**config.mk**
```make
export PLATFORM = asap7
export DESIGN_NAME = divider32
export DESIGN_NICKNAME = d
export VERILOG_FILES = /design/src/rtl/divider32_pkg.sv /design/src/rtl/divider32_sub_borrow.sv /design/src/rtl/divider32.sv
export SDC_FILE = /design/constraint.sdc
export NUM_CORES = 1
export LEC_CHECK = 0
export ABC_AREA = 1
export BUFFER_PORTS_ARGS = -buffer_cell BUFx3_ASAP7_75t_R
export CAP_MARGIN = 15
export CORE_ASPECT_RATIO = 1.25
export CORE_MARGIN = 1
export CORE_UTILIZATION = 56
export CORNER = BC
export CTS_BUF_LIST = BUFx8_ASAP7_75t_R
export DETAILED_ROUTE_END_ITERATION = 7
export HOLD_SLACK_MARGIN = 12.0
export PLACE_DENSITY = 0.8
export SLEW_MARGIN = 5
export SYNTH_ARGS = -nofsm -noshare
export SYNTH_HDL_FRONTEND = slang
export SYNTH_SLANG_ARGS = --single-unit
export TNS_END_PERCENT = 50
```
**constraint.sdc**
```tcl
# times in ps, capacitances in fF
create_clock -name clk -period 890 [get_ports clk]
set_input_delay 0 -clock clk [delete_from_list [all_inputs] [get_ports clk]]
set_output_delay 0 -clock clk [all_outputs]
set_load 2 [all_outputs]
```
**src/rtl/divider32_pkg.sv**
```systemverilog
// Shared definitions for the iterative restoring divider.
package divider32_pkg;

  localparam int DEF_WIDTH = 32;
  localparam int DEF_CNT_W = $clog2(DEF_WIDTH);

  typedef enum logic [1:0] {
    IDLE = 2'd0,
    CALC = 2'd1,
    FIX  = 2'd2
  } state_t;

endpackage

```
**src/rtl/divider32_sub_borrow.sv**
```systemverilog
// Combinational ripple subtractor: a - b as a + ~b + 1, borrow is the inverted carry out.
module sub_borrow #(
  parameter int WIDTH = 33
) (
  input  logic [WIDTH-1:0] a,
  input  logic [WIDTH-1:0] b,
  output logic [WIDTH-1:0] diff,
  output logic             borrow
);

  logic [WIDTH:0] carry;

  assign carry[0] = 1'b1;

  for (genvar gi = 0; gi < WIDTH; gi++) begin : g_bit
    logic b_inv;
    assign b_inv         = ~b[gi];
    assign diff[gi]      = a[gi] ^ b_inv ^ carry[gi];
    assign carry[gi + 1] = (a[gi] & b_inv) | (carry[gi] & (a[gi] ^ b_inv));
  end

  assign borrow = ~carry[WIDTH];

endmodule

```
**src/rtl/divider32.sv**
```systemverilog
// Iterative restoring divider, one quotient bit per clock, RISC-V M-extension
// signed, divide-by-zero and overflow behaviour.
module divider32
  import divider32_pkg::*;
#(
  parameter int WIDTH = DEF_WIDTH
) (
  input  logic             clk,
  input  logic             rst_n,
  input  logic             start,
  input  logic             is_signed,
  input  logic [WIDTH-1:0] dividend,
  input  logic [WIDTH-1:0] divisor,
  output logic             busy,
  output logic             done,
  output logic [WIDTH-1:0] quotient,
  output logic [WIDTH-1:0] remainder
);

  localparam int CNT_W = $clog2(WIDTH);

  state_t state, state_next;

  // dvd doubles as the quotient register: dividend bits leave at the top
  // while quotient bits enter at the bottom.
  logic [WIDTH-1:0] dvd, dvs, rem, orig_dvd;
  logic [CNT_W-1:0] cnt;
  logic             q_neg, r_neg, div0;

  logic [WIDTH:0]   shifted, trial;
  logic             borrow;
  logic             unused_trial_msb;
  logic [WIDTH-1:0] dividend_mag, divisor_mag;

  assign shifted = {rem, dvd[WIDTH-1]};

  sub_borrow #(.WIDTH(WIDTH + 1)) u_sub (
    .a      (shifted),
    .b      ({1'b0, dvs}),
    .diff   (trial),
    .borrow (borrow)
  );

  // With no borrow the trial is below dvs, so its top bit is always zero.
  assign unused_trial_msb = trial[WIDTH];

  assign dividend_mag = (is_signed && dividend[WIDTH-1]) ? (~dividend + 1'b1) : dividend;
  assign divisor_mag  = (is_signed && divisor[WIDTH-1])  ? (~divisor + 1'b1)  : divisor;

  assign busy = (state != IDLE);

  always_ff @(posedge clk or negedge rst_n) begin
    if (!rst_n) begin
      state <= IDLE;
    end else begin
      state <= state_next;
    end
  end

  always_comb begin
    state_next = state;
    case (state)
      IDLE:    if (start) state_next = CALC;
      CALC:    if (cnt == '0) state_next = FIX;
      FIX:     state_next = IDLE;
      default: state_next = IDLE;
    endcase
  end

  always_ff @(posedge clk or negedge rst_n) begin
    if (!rst_n) begin
      dvd       <= '0;
      dvs       <= '0;
      rem       <= '0;
      orig_dvd  <= '0;
      cnt       <= '0;
      q_neg     <= 1'b0;
      r_neg     <= 1'b0;
      div0      <= 1'b0;
      done      <= 1'b0;
      quotient  <= '0;
      remainder <= '0;
    end else begin
      done <= (state == FIX);
      case (state)
        IDLE: begin
          if (start) begin
            dvd      <= dividend_mag;
            dvs      <= divisor_mag;
            orig_dvd <= dividend;
            rem      <= '0;
            cnt      <= CNT_W'(WIDTH - 1);
            q_neg    <= is_signed & (dividend[WIDTH-1] ^ divisor[WIDTH-1]);
            r_neg    <= is_signed & dividend[WIDTH-1];
            div0     <= (divisor == '0);
          end
        end
        CALC: begin
          rem <= borrow ? shifted[WIDTH-1:0] : trial[WIDTH-1:0];
          dvd <= {dvd[WIDTH-2:0], ~borrow};
          cnt <= cnt - 1'b1;
        end
        FIX: begin
          if (div0) begin
            quotient  <= '1;
            remainder <= orig_dvd;
          end else begin
            quotient  <= q_neg ? (~dvd + 1'b1) : dvd;
            remainder <= r_neg ? (~rem + 1'b1) : rem;
          end
        end
        default: ;
      endcase
    end
  end

endmodule

```
==> results of run 1 <==
[through the flow]
step           hold slack (ps)  setup TNS [ps]  utilization
3_3_place_gp              15.5           -4628        0.630
3_5_place_dp              15.7           -5075        0.630
5_1_grt                   13.6           -6929        0.725
2_1_floorplan            -16.9           -3816            -
6_report                  15.6           -4815        0.725
4_1_cts                   12.2           -5097        0.721
[kinds of logic after synthesis]
group,after synthesis,share of synthesized area
adder cells (fa/ha/maj),30,0.0305
flip-flops,203,0.383
XOR/XNOR,45,0.0360
AND/OR/NAND/NOR,415,0.206
buffers and inverters,323,0.0830
other,1,0.000218
AO/OA/AOI/OAI,493,0.261
[cell type report]
class                   instances  area (µm²)  area share
clock inverters                 9       0.744     0.00288
tie cells                     203        8.88      0.0344
flip-flops and latches        203        77.0       0.298
clock buffers                  33        5.77      0.0224
multi-input cells             983         107       0.416
repair buffers                536        43.2       0.167
inverters                     239        10.6      0.0409
well taps                     156        4.55      0.0176
[state kept, by name, indices dropped and copies added, names as in the netlist]
name	cells
remainder	32
q_neg	1
quotient	32
dvd	32
orig_dvd	32
cnt	5
done	1
state	2
r_neg	1
div0	1
rem	32
dvs	32
[worst max-delay path by stage]
| stage | from | to |
|---|---|---|
| 2_1_floorplan | rem[0] | rem[7] |
| 3_3_place_gp | dvs[0] | rem[3] |
| 3_5_place_dp | dvs[0] | rem[28] |
| 4_1_cts | dvs[0] | rem[18] |
| 5_1_grt | dvs[0] | rem[28] |
| 6_report | dvs[0] | rem[18] |
[per-layer routing]
metal | track usage | vias up | wire (µm)
M1 | - | 6057 | -
M5 | 0.0324 | 2 | 154
M3 | 0.300 | 1117 | 2520
M2 | 0.265 | 8706 | 1390
M7 | 0.00115 | - | 4
M4 | 0.0214 | 139 | 507
M6 | 0.000565 | 2 | 2
[worst max-delay path, delay by kind of cell (launching register included)]
| kind | cells | cell delay (ps) |
|---|---|---|
| AO/OA/AOI/OAI | 1 | 20 |
| adder cells (fa/ha/maj) | 30 | 504 |
| buffers and inverters | 32 | 393 |
| flip-flops | 1 | 43 |
| AND/OR/NAND/NOR | 4 | 57 |
[layout by cell type, fill, tap and decap left out, types with 5 or more instances in the layout]
cell,instances
OAI22x1,15
OR2x2,8
BUFx6f,12
NOR2x2,5
AOI22x1,17
DFFASRHQNx1,203
NAND3x1,21
AND4x1,10
OA21x2,36
AOI21x1,67
AND2x2,47
BUFx3,163
AND3x1,43
OA22x2,5
NAND3x2,7
NOR3x1,5
NOR2x1,134
AO32x1,33
INVx2,6
TIEHIx1,203
BUFx2,355
OR4x1,8
OAI21x1,85
AO22x1,21
XOR2x2,38
FAx1,30
INVx1,240
BUFx8,33
NAND2x1,111
AO21x1,209
XNOR2x2,6
[cell usage after synthesis (2+ instances only)]
library cell / instances / area share
INVx1: 238 / 0.052
AO21x1: 209 / 0.091
DFFASRHQNx1: 203 / 0.38
NOR2x1: 134 / 0.058
NAND2x1: 111 / 0.048
OAI21x1: 85 / 0.049
BUFx2: 81 / 0.029
AOI21x1: 67 / 0.039
AND2x2: 48 / 0.021
AND3x1: 44 / 0.019
XOR2x2: 38 / 0.030
OA21x2: 36 / 0.018
AO32x1: 33 / 0.019
FAx1: 30 / 0.030
AO22x1: 21 / 0.014
NAND3x1: 21 / 0.017
AOI22x1: 17 / 0.012
OAI22x1: 15 / 0.011
AND4x1: 10 / 0.0051
OR2x2: 8 / 0.0035
OR4x1: 8 / 0.0041
NAND3x2: 7 / 0.010
XNOR2x2: 6 / 0.0048
NOR2x2: 5 / 0.0036
NOR3x1: 5 / 0.0040
OA22x2: 5 / 0.0036
NOR3x2: 4 / 0.0058
OR3x1: 3 / 0.0013
AND3x4: 2 / 0.0020
AND5x1: 2 / 0.0012
AOI211x1: 2 / 0.0017
NAND2x2: 2 / 0.0015
[report_power, final]
| part | internal (µW) | switching, µW |
|---|---|---|
| Clock | 170 | 127 |
| Sequential | 519 | 165 |
| Combinational | 708 | 680 |
[what timing repair did]
action | 4_1_cts | 5_1_grt
hold buffers | 353 | 2
setup buffers | 1 | 1
endpoints found under the hold margin | 168 | 19
setup endpoints to repair | 33 | 33
resized for setup | 2 | 0
pin swaps | 13 | 0
==> reports/metrics.cfg, run 1 <==
[outcome]
status=complete, but fails checks
violations=negative setup slack

[floorplan]
initial_utilization=0.565
die_x_um=18.9
num_rows=78
io_pins=134
dieHeight_um=23.2
dieArea_um2=439
core_area_um2=356

[worst_setup_path]
r2r-end=rem[18]
cp_slowest_cell=DFFASRHQNx1
cp-end-kind=flip-flop
r2r_start=dvs[0]
arrival_ps=1086
crit_path_max_fanout=7
startpoint_type=flip-flop
slowest_delay_ps=43
path_class=reg -> reg
critPathRequiredTime_ps=937
rrSetupSlack_ps=-149
ff2ff_path_depth=67

[global_routing]
grt_pass1_wl_mm=7.47
grt.total_usage=0.128
overflow=0
grt_max_degree=135
grt_pass1_vias=15300

[synth]
synth_area_um2=201
synth_cell_type_count=42
yosysWarnings=1
synth-main-ff-cell=DFFASRHQNx1
avgSynthCellArea_um2=0.133
synth-seq-cells=203
syn_inst=1510
async_flop_share=1.00
yosysSeqAreaShare=0.383

[sta]
finalCritPeriodShare=1.17
fin_ws_ps=-149
rsz0062_at_grt=true
finalHoldViolCount=0
drv_slew=0
worst_pin_slew_ps=271
min_period_ps=1039
clock.fmax_mhz=963
relSlewSlack=0.152
finalSetupViolations=33
final.setup_skew_ps=5.27

[clock_network]
clock_latency_ps=64
clkSinkCount=203
cts_tree=done
cts_made_buffers=24
cts_htree_levels=1
root_buffer=BUFx8
clk_pin_slew_ps=12
clk_path_buf_depth=3

[worst_hold_path]
worstHoldEndpoint=orig_dvd[18]
hold_depth=7
worstHoldStart=dividend[18]
holdCritPathClass=in -> reg

[power]
pwr_density_cell_nw_per_um2=9180
power.total_uw=2370
cellLeakagePower_uw=0.146
max-vdd-ir-drop_mv=3.07

[route]
drt_first_pass_iters=4
wire_per_inst_um=1.94
drt_wl_total_mm=4.58
vias=16000
drtIter0Drc=340
ant_nets=0
drc=0
via_per_inst=6.78

[final_layout]
drive_gt1_frac=0.337
nFillCells=1695
final_area_um2=258
antenna_cells=0
area_growth_pct=28.4
stdcell_count=2362
nets=2288

[placed_design]
place_area_um2=224
pre_cts_slack_ps=-156
detailed_place_hpwl_mm=2.96
gp_congestion=0.583
place_inst=1959
io_buffers=133

[flow_run]
drv_cap=0

No activity file was read; power rests on OpenSTA's default activity.
==> run 2: changes to the inputs <==
CORE_UTILIZATION = 55   (was 56)
CTS_BUF_LIST = not set   (was BUFx8_ASAP7_75t_R)
PLACE_DENSITY = 0.79   (was 0.8)
==> run 2 against run 1 <==
The flow still finishes with violations (negative setup slack). Critical path depth unchanged. Clock power decreased by 4%. Critical path type unchanged. Global-route usage decreased by 0.20 points. Cell count increased by 2.6%. Sequential share of layout area decreased by 0.42 points. Register-to-register slack got worse by 8 ps. Count of clock-buffer cells in the layout increased by 6. Critical endpoint is now rem[6]. Via count increased by 1.7%.
==> reports/metrics.cfg, run 2 (synthesis gave the netlist of run 1 again) <==
[outcome]
status=complete, but fails checks
violations=negative setup slack

[sta]
min_period_ps=1047  ; +8.42 ps
finalSetupTns_ps=-5071  ; -256 ps
finalSetupViolations=33  ; unchanged
worst_pin_slew_ps=202  ; -69.3 ps
final.setup_skew_ps=5.82  ; +0.552 ps
fin_ws_ps=-157  ; -8.42 ps
clock.fmax_mhz=955  ; -0.80%
relSlewSlack=0.369  ; +0.216
worst_hold_slack_ps=15.0  ; -0.623 ps
finalHoldViolCount=0  ; unchanged
finalCritPeriodShare=1.18  ; +0.00947
drv_slew=0  ; unchanged
rsz0062_at_grt=true

[worst_setup_path]
slowest_delay_ps=43  ; about the same
crit_path_max_fanout=8  ; +1
arrival_ps=1104  ; +18 ps
startpoint_type=flip-flop
path_class=reg -> reg
cp-end-kind=flip-flop
cp_slowest_cell=DFFASRHQNx1
critPathRequiredTime_ps=947  ; +10 ps

[floorplan]
num_rows=78  ; unchanged
die_x_um=19.1  ; +0.81%
initial_utilization=0.559  ; -0.00536
dieArea_um2=446  ; +1.6%
core_area_um2=359  ; +0.96%
dieHeight_um=23.4  ; +0.83%
io_pins=134  ; unchanged

[power]
internal_power_uw=1390  ; -0.31%
p_switching_uw=972  ; about the same
cellLeakagePower_uw=0.148  ; +1.2%
power_frac_seq=0.289  ; about the same
power_frac_clock=0.120  ; -0.005
swShare=0.411  ; +0.000693
pwr_density_cell_nw_per_um2=9040  ; -1.6%
max-vdd-ir-drop_mv=2.78  ; -9.5%
combPwrFrac=0.591  ; +0.005

[final_layout]
final_cell_mix=433 x BUFx2, 235 x INVx1, 209 x AO21x1
area_growth_pct=30.2
nets=2352  ; +2.8%
antenna_cells=0  ; unchanged
final_common_cell=BUFx2
drive_gt1_frac=0.357  ; +0.0203
final_util=0.728  ; +0.00326
final_area_um2=262  ; +1.4%

[global_routing]
grt_pass1_wl_mm=7.49  ; +0.24%
grt_pass1_vias=15400  ; +0.69%
grt.total_usage=0.126  ; -0.00203
grtUsagem3=0.289  ; -0.0105
overflow=0  ; unchanged
use_m4=0.0202  ; -0.00123
grt_max_degree=109  ; -19%
top_usage_layer=M3
grt_util_m2=0.264  ; -0.000581

[route]
drc=0  ; unchanged
via_per_inst=6.72  ; -0.94%
drt_wl_total_mm=4.69  ; +2.4%
drtIter0Drc=346  ; +1.8%
wire_per_inst_um=1.93  ; -0.22%
drt_first_pass_iters=4  ; unchanged
vias=16300  ; +1.7%
ant_nets=0  ; unchanged

[placed_design]
place_area_um2=223  ; -0.43%
detailed_place_hpwl_mm=2.98  ; +0.66%
gp_congestion=0.572  ; -1.9%
pre_cts_slack_ps=-159  ; -2.93 ps
io_buffers=133  ; unchanged

[clock_network]
root_buffer=BUFx4
cts_tree=done
clk_path_buf_depth=3  ; unchanged
cts_made_buffers=24  ; unchanged
clock_latency_ps=73  ; +9 ps
clk_pin_slew_ps=12  ; about the same
clkSinkCount=203  ; unchanged
cts_htree_levels=1  ; unchanged

[flow_run]
drv_cap=0  ; unchanged

[worst_hold_path]
holdCritPathClass=in -> async

==> run 2: layout make-up <==
class,count,area [µm²]
flip-flops and latches,203,77.0
tie cells,203,8.88
clock inverters,1,0.321
well taps,156,4.55
repair buffers,600,47.2
inverters,239,10.6
fillers,1659,97.7
clock buffers,39,5.79
multi-input cells,983,107
==> run 2: metal layers <==
metal / share of wire / wire, µm
M7: 0 / 0
M2: 0.31 / 1460
M3: 0.55 / 2560
M4: 0.099 / 465
M5: 0.041 / 192
M6: 0 / 0
==> run 2: path summary, 6_finish.rpt <==
path | start | endpoint | slack [ps] | depth (start not counted)
max | dvs[0] | rem[6] | -157 | 67
min reg2reg | quotient[6] | quotient[6] | 40 | 1
max reg2reg | dvs[0] | rem[6] | -157 | 67
max in group asynchronous | rst_n | quotient[30] | 795 | 8
min | rst_n | dvd[8] | 15 | 7
min in group clk | divisor[23] | dvs[28] | 17 | 9
==> run 2: power by group through the flow <==
stage	Clock, µW	Combinational [µW]	Sequential [µW]
floorplan	0	1110	644
global placement	0	1210	685
detailed placement	0	1230	687
CTS	286	1380	681
global route	297	1460	693
finish	285	1400	683
==> run 2: through the flow <==
stage / power [µW] / std cells
6_report: 2370 / 2424
5_1_grt: 2450 / 2424
4_1_cts: 2340 / 2398
3_5_place_dp: 1920 / 1952
3_3_place_gp: 1900 / 1952
2_1_floorplan: 1750 / 1712
==> run 2: repair_timing <==
action / CTS / global route
hold buffers: 404 / 22
pin swaps: 17 / 1
gates cloned: 0 / 0
hold endpoints to repair: 195 / 18
setup buffers: 2 / 1
endpoints found under the setup margin: 33 / 33
==> run 2: worst max-delay path: cells and delay by family, from the launching register on <==
| kind | cells | cell delay (ps) |
|---|---|---|
| DFF | 1 | 43 |
| and+or+nand+nor | 4 | 60 |
| adders and majority gates | 30 | 506 |
| AOI/OAI and AO/OA | 1 | 19 |
| buffers and inverters | 32 | 395 |
==> run 3: changes to the inputs <==
BUFFER_PORTS_ARGS = not set   (was -buffer_cell BUFx3_ASAP7_75t_R)
CORE_UTILIZATION = 58   (was 55)
DONT_BUFFER_PORTS = 1   (was not set)
==> run 3 against run 2 <==
The run still ends with negative setup slack unresolved. Clock power rose by 4%. Hold slack improved by 1.0 ps. Via count rose by 2.0%. Final area fell by 0.36%. Count of clock-buffer cells in the layout did not move. Wire length rose by 2.6%. Largest cell class unchanged.
==> reports/metrics.cfg, run 3 (synthesis gave the netlist of run 1 again) <==
[outcome]
status=complete, but fails checks
violations=negative setup slack

[clock_network]
cts_tree=done
clk_path_buf_depth=3  ; unchanged
clock_latency_ps=73  ; about the same
root_buffer=BUFx4
cts_made_buffers=23  ; -4.2%
cts_htree_levels=1  ; unchanged
clkSinkCount=203  ; unchanged
clk_pin_slew_ps=13  ; about the same

[worst_setup_path]
arrival_ps=1107  ; +3 ps
path_class=reg -> reg
r2r_start=dvs[0]
ff2ff_path_depth=67  ; unchanged
startpoint_type=flip-flop
cp_slowest_cell=DFFASRHQNx1
critPathRequiredTime_ps=946  ; about the same
crit_start=dvs[0]
slowest_delay_ps=43  ; about the same
cp-end-kind=flip-flop
crit_path_max_fanout=7  ; -1

[route]
via_per_inst=6.88  ; +2.4%
drc=0  ; unchanged
ant_nets=0  ; unchanged
drt_wl_total_mm=4.81  ; +2.6%
drtIter0Drc=334  ; -3.5%
drt_first_pass_iters=6  ; +2
vias=16600  ; +2.0%
wire_per_inst_um=1.99  ; +3.0%

[sta]
finalHoldViolCount=0  ; unchanged
relSlewSlack=0.267  ; -0.101
finalSetupViolations=33  ; unchanged
final.setup_skew_ps=5.32  ; -0.499 ps
fin_ws_ps=-161  ; -4.29 ps
finalSetupTns_ps=-5238  ; -167 ps
rsz0062_at_grt=true
drv_slew=0  ; unchanged
min_period_ps=1051  ; +4.29 ps
finalCritPeriodShare=1.18  ; +0.00482
clock.fmax_mhz=951  ; -0.41%
worst_pin_slew_ps=234  ; +32.4 ps

[floorplan]
dieHeight_um=22.8  ; -2.4%
num_rows=76  ; -2.6%
dieArea_um2=425  ; -4.7%
io_pins=134  ; unchanged
core_area_um2=340  ; -5.3%
initial_utilization=0.591  ; +0.0315
die_x_um=18.6  ; -2.3%

[final_layout]
final_common_cell=BUFx2
nFillCells=1476  ; -11%
stdcell_count=2415  ; -0.37%
seq_area_um2=77.0  ; unchanged
final_util=0.767  ; +0.0383
multi_input_area_um2=108  ; +0.22%
nets=2346  ; -0.26%
drive_gt1_frac=0.357  ; about the same
final_cell_mix=555 x BUFx2, 235 x INVx1, 209 x AO21x1
antenna_cells=0  ; unchanged
area_growth_pct=29.8

[worst_hold_path]
hold_depth=6
worstHoldStart=dividend[31]
holdCritPathClass=in -> reg

[placed_design]
gp_congestion=0.578  ; +1.0%
io_buffers=0  ; -100%
detailed_place_hpwl_mm=2.90  ; -2.7%
place_inst=1815  ; -7.0%
pre_cts_slack_ps=-155  ; +4.30 ps

[global_routing]
grt_pass1_wl_mm=7.01  ; -6.4%
grt.total_usage=0.123  ; -0.00317
grt_pass1_vias=14700  ; -4.6%
overflow=0  ; unchanged
grt_max_degree=204  ; +87%

[power]
pwr_density_cell_nw_per_um2=9460  ; +4.7%
power.total_uw=2470  ; +4.3%
max-vdd-ir-drop_mv=4.40  ; +58%
cellLeakagePower_uw=0.142  ; -4.0%

[flow_run]
drv_cap=0  ; unchanged

## run 3: per-stage QoR
step / cell area (µm²) / hold slack [ps]
2_1_floorplan: 210 / -16.9
4_1_cts: 246 / -26.3
3_5_place_dp: 212 / -9.00
6_report: 261 / 16.0
3_3_place_gp: 212 / -9.01
5_1_grt: 261 / 12.1
## run 3: per-layer routing
layer  routed length [µm]  global-route usage  up-vias
M1                      -                   -     6172
M2                   1430               0.260     9082
M3                   2680               0.279     1178
M4                    513              0.0245      168
M5                    166              0.0313        8
M6                      1                   0        8
M7                     16                   0        -
## run 3: timing repair
item	in CTS	in global routing
hold buffers	374	176
gates cloned	0	0
pin swaps	3	15
endpoints found under the hold margin	306	103
setup buffers	3	2
endpoints found under the setup margin	33	33
## run 3: cell type report
cell class	instances	share of cell area
timing repair buffer	595	0.177
tie	203	0.0341
inverter	239	0.0405
sequential	203	0.295
multi-input combinational	983	0.413
clock inverter	1	0.000280
tap	152	0.0170
clock buffer	39	0.0233
## run 3: worst max-delay path: cells and delay by family (launching register included)
kind                       cells  cell delay (ps)
adders and majority gates     30              509
and+or+nand+nor                4               57
buffers and inverters         32              397
AOI/OAI and AO/OA              1               19
DFF                            1               43
## run 3: final timing paths
| path | endpoint | slack [ps] |
|---|---|---|
| setup / recovery | rem[18] | -161 |
| hold / removal | r_neg | 16 |
| setup reg to reg | rem[18] | -161 |
| hold reg to reg | remainder[13] | 39 |
| max in group asynchronous | quotient[30] | 737 |
| min in group asynchronous | quotient[3] | 17 |
## run 3: power by group
group          switching (µW)  total [µW]  internal, µW
logic                     714        1490           773
registers                 167         685           518
clock network             122         295           173
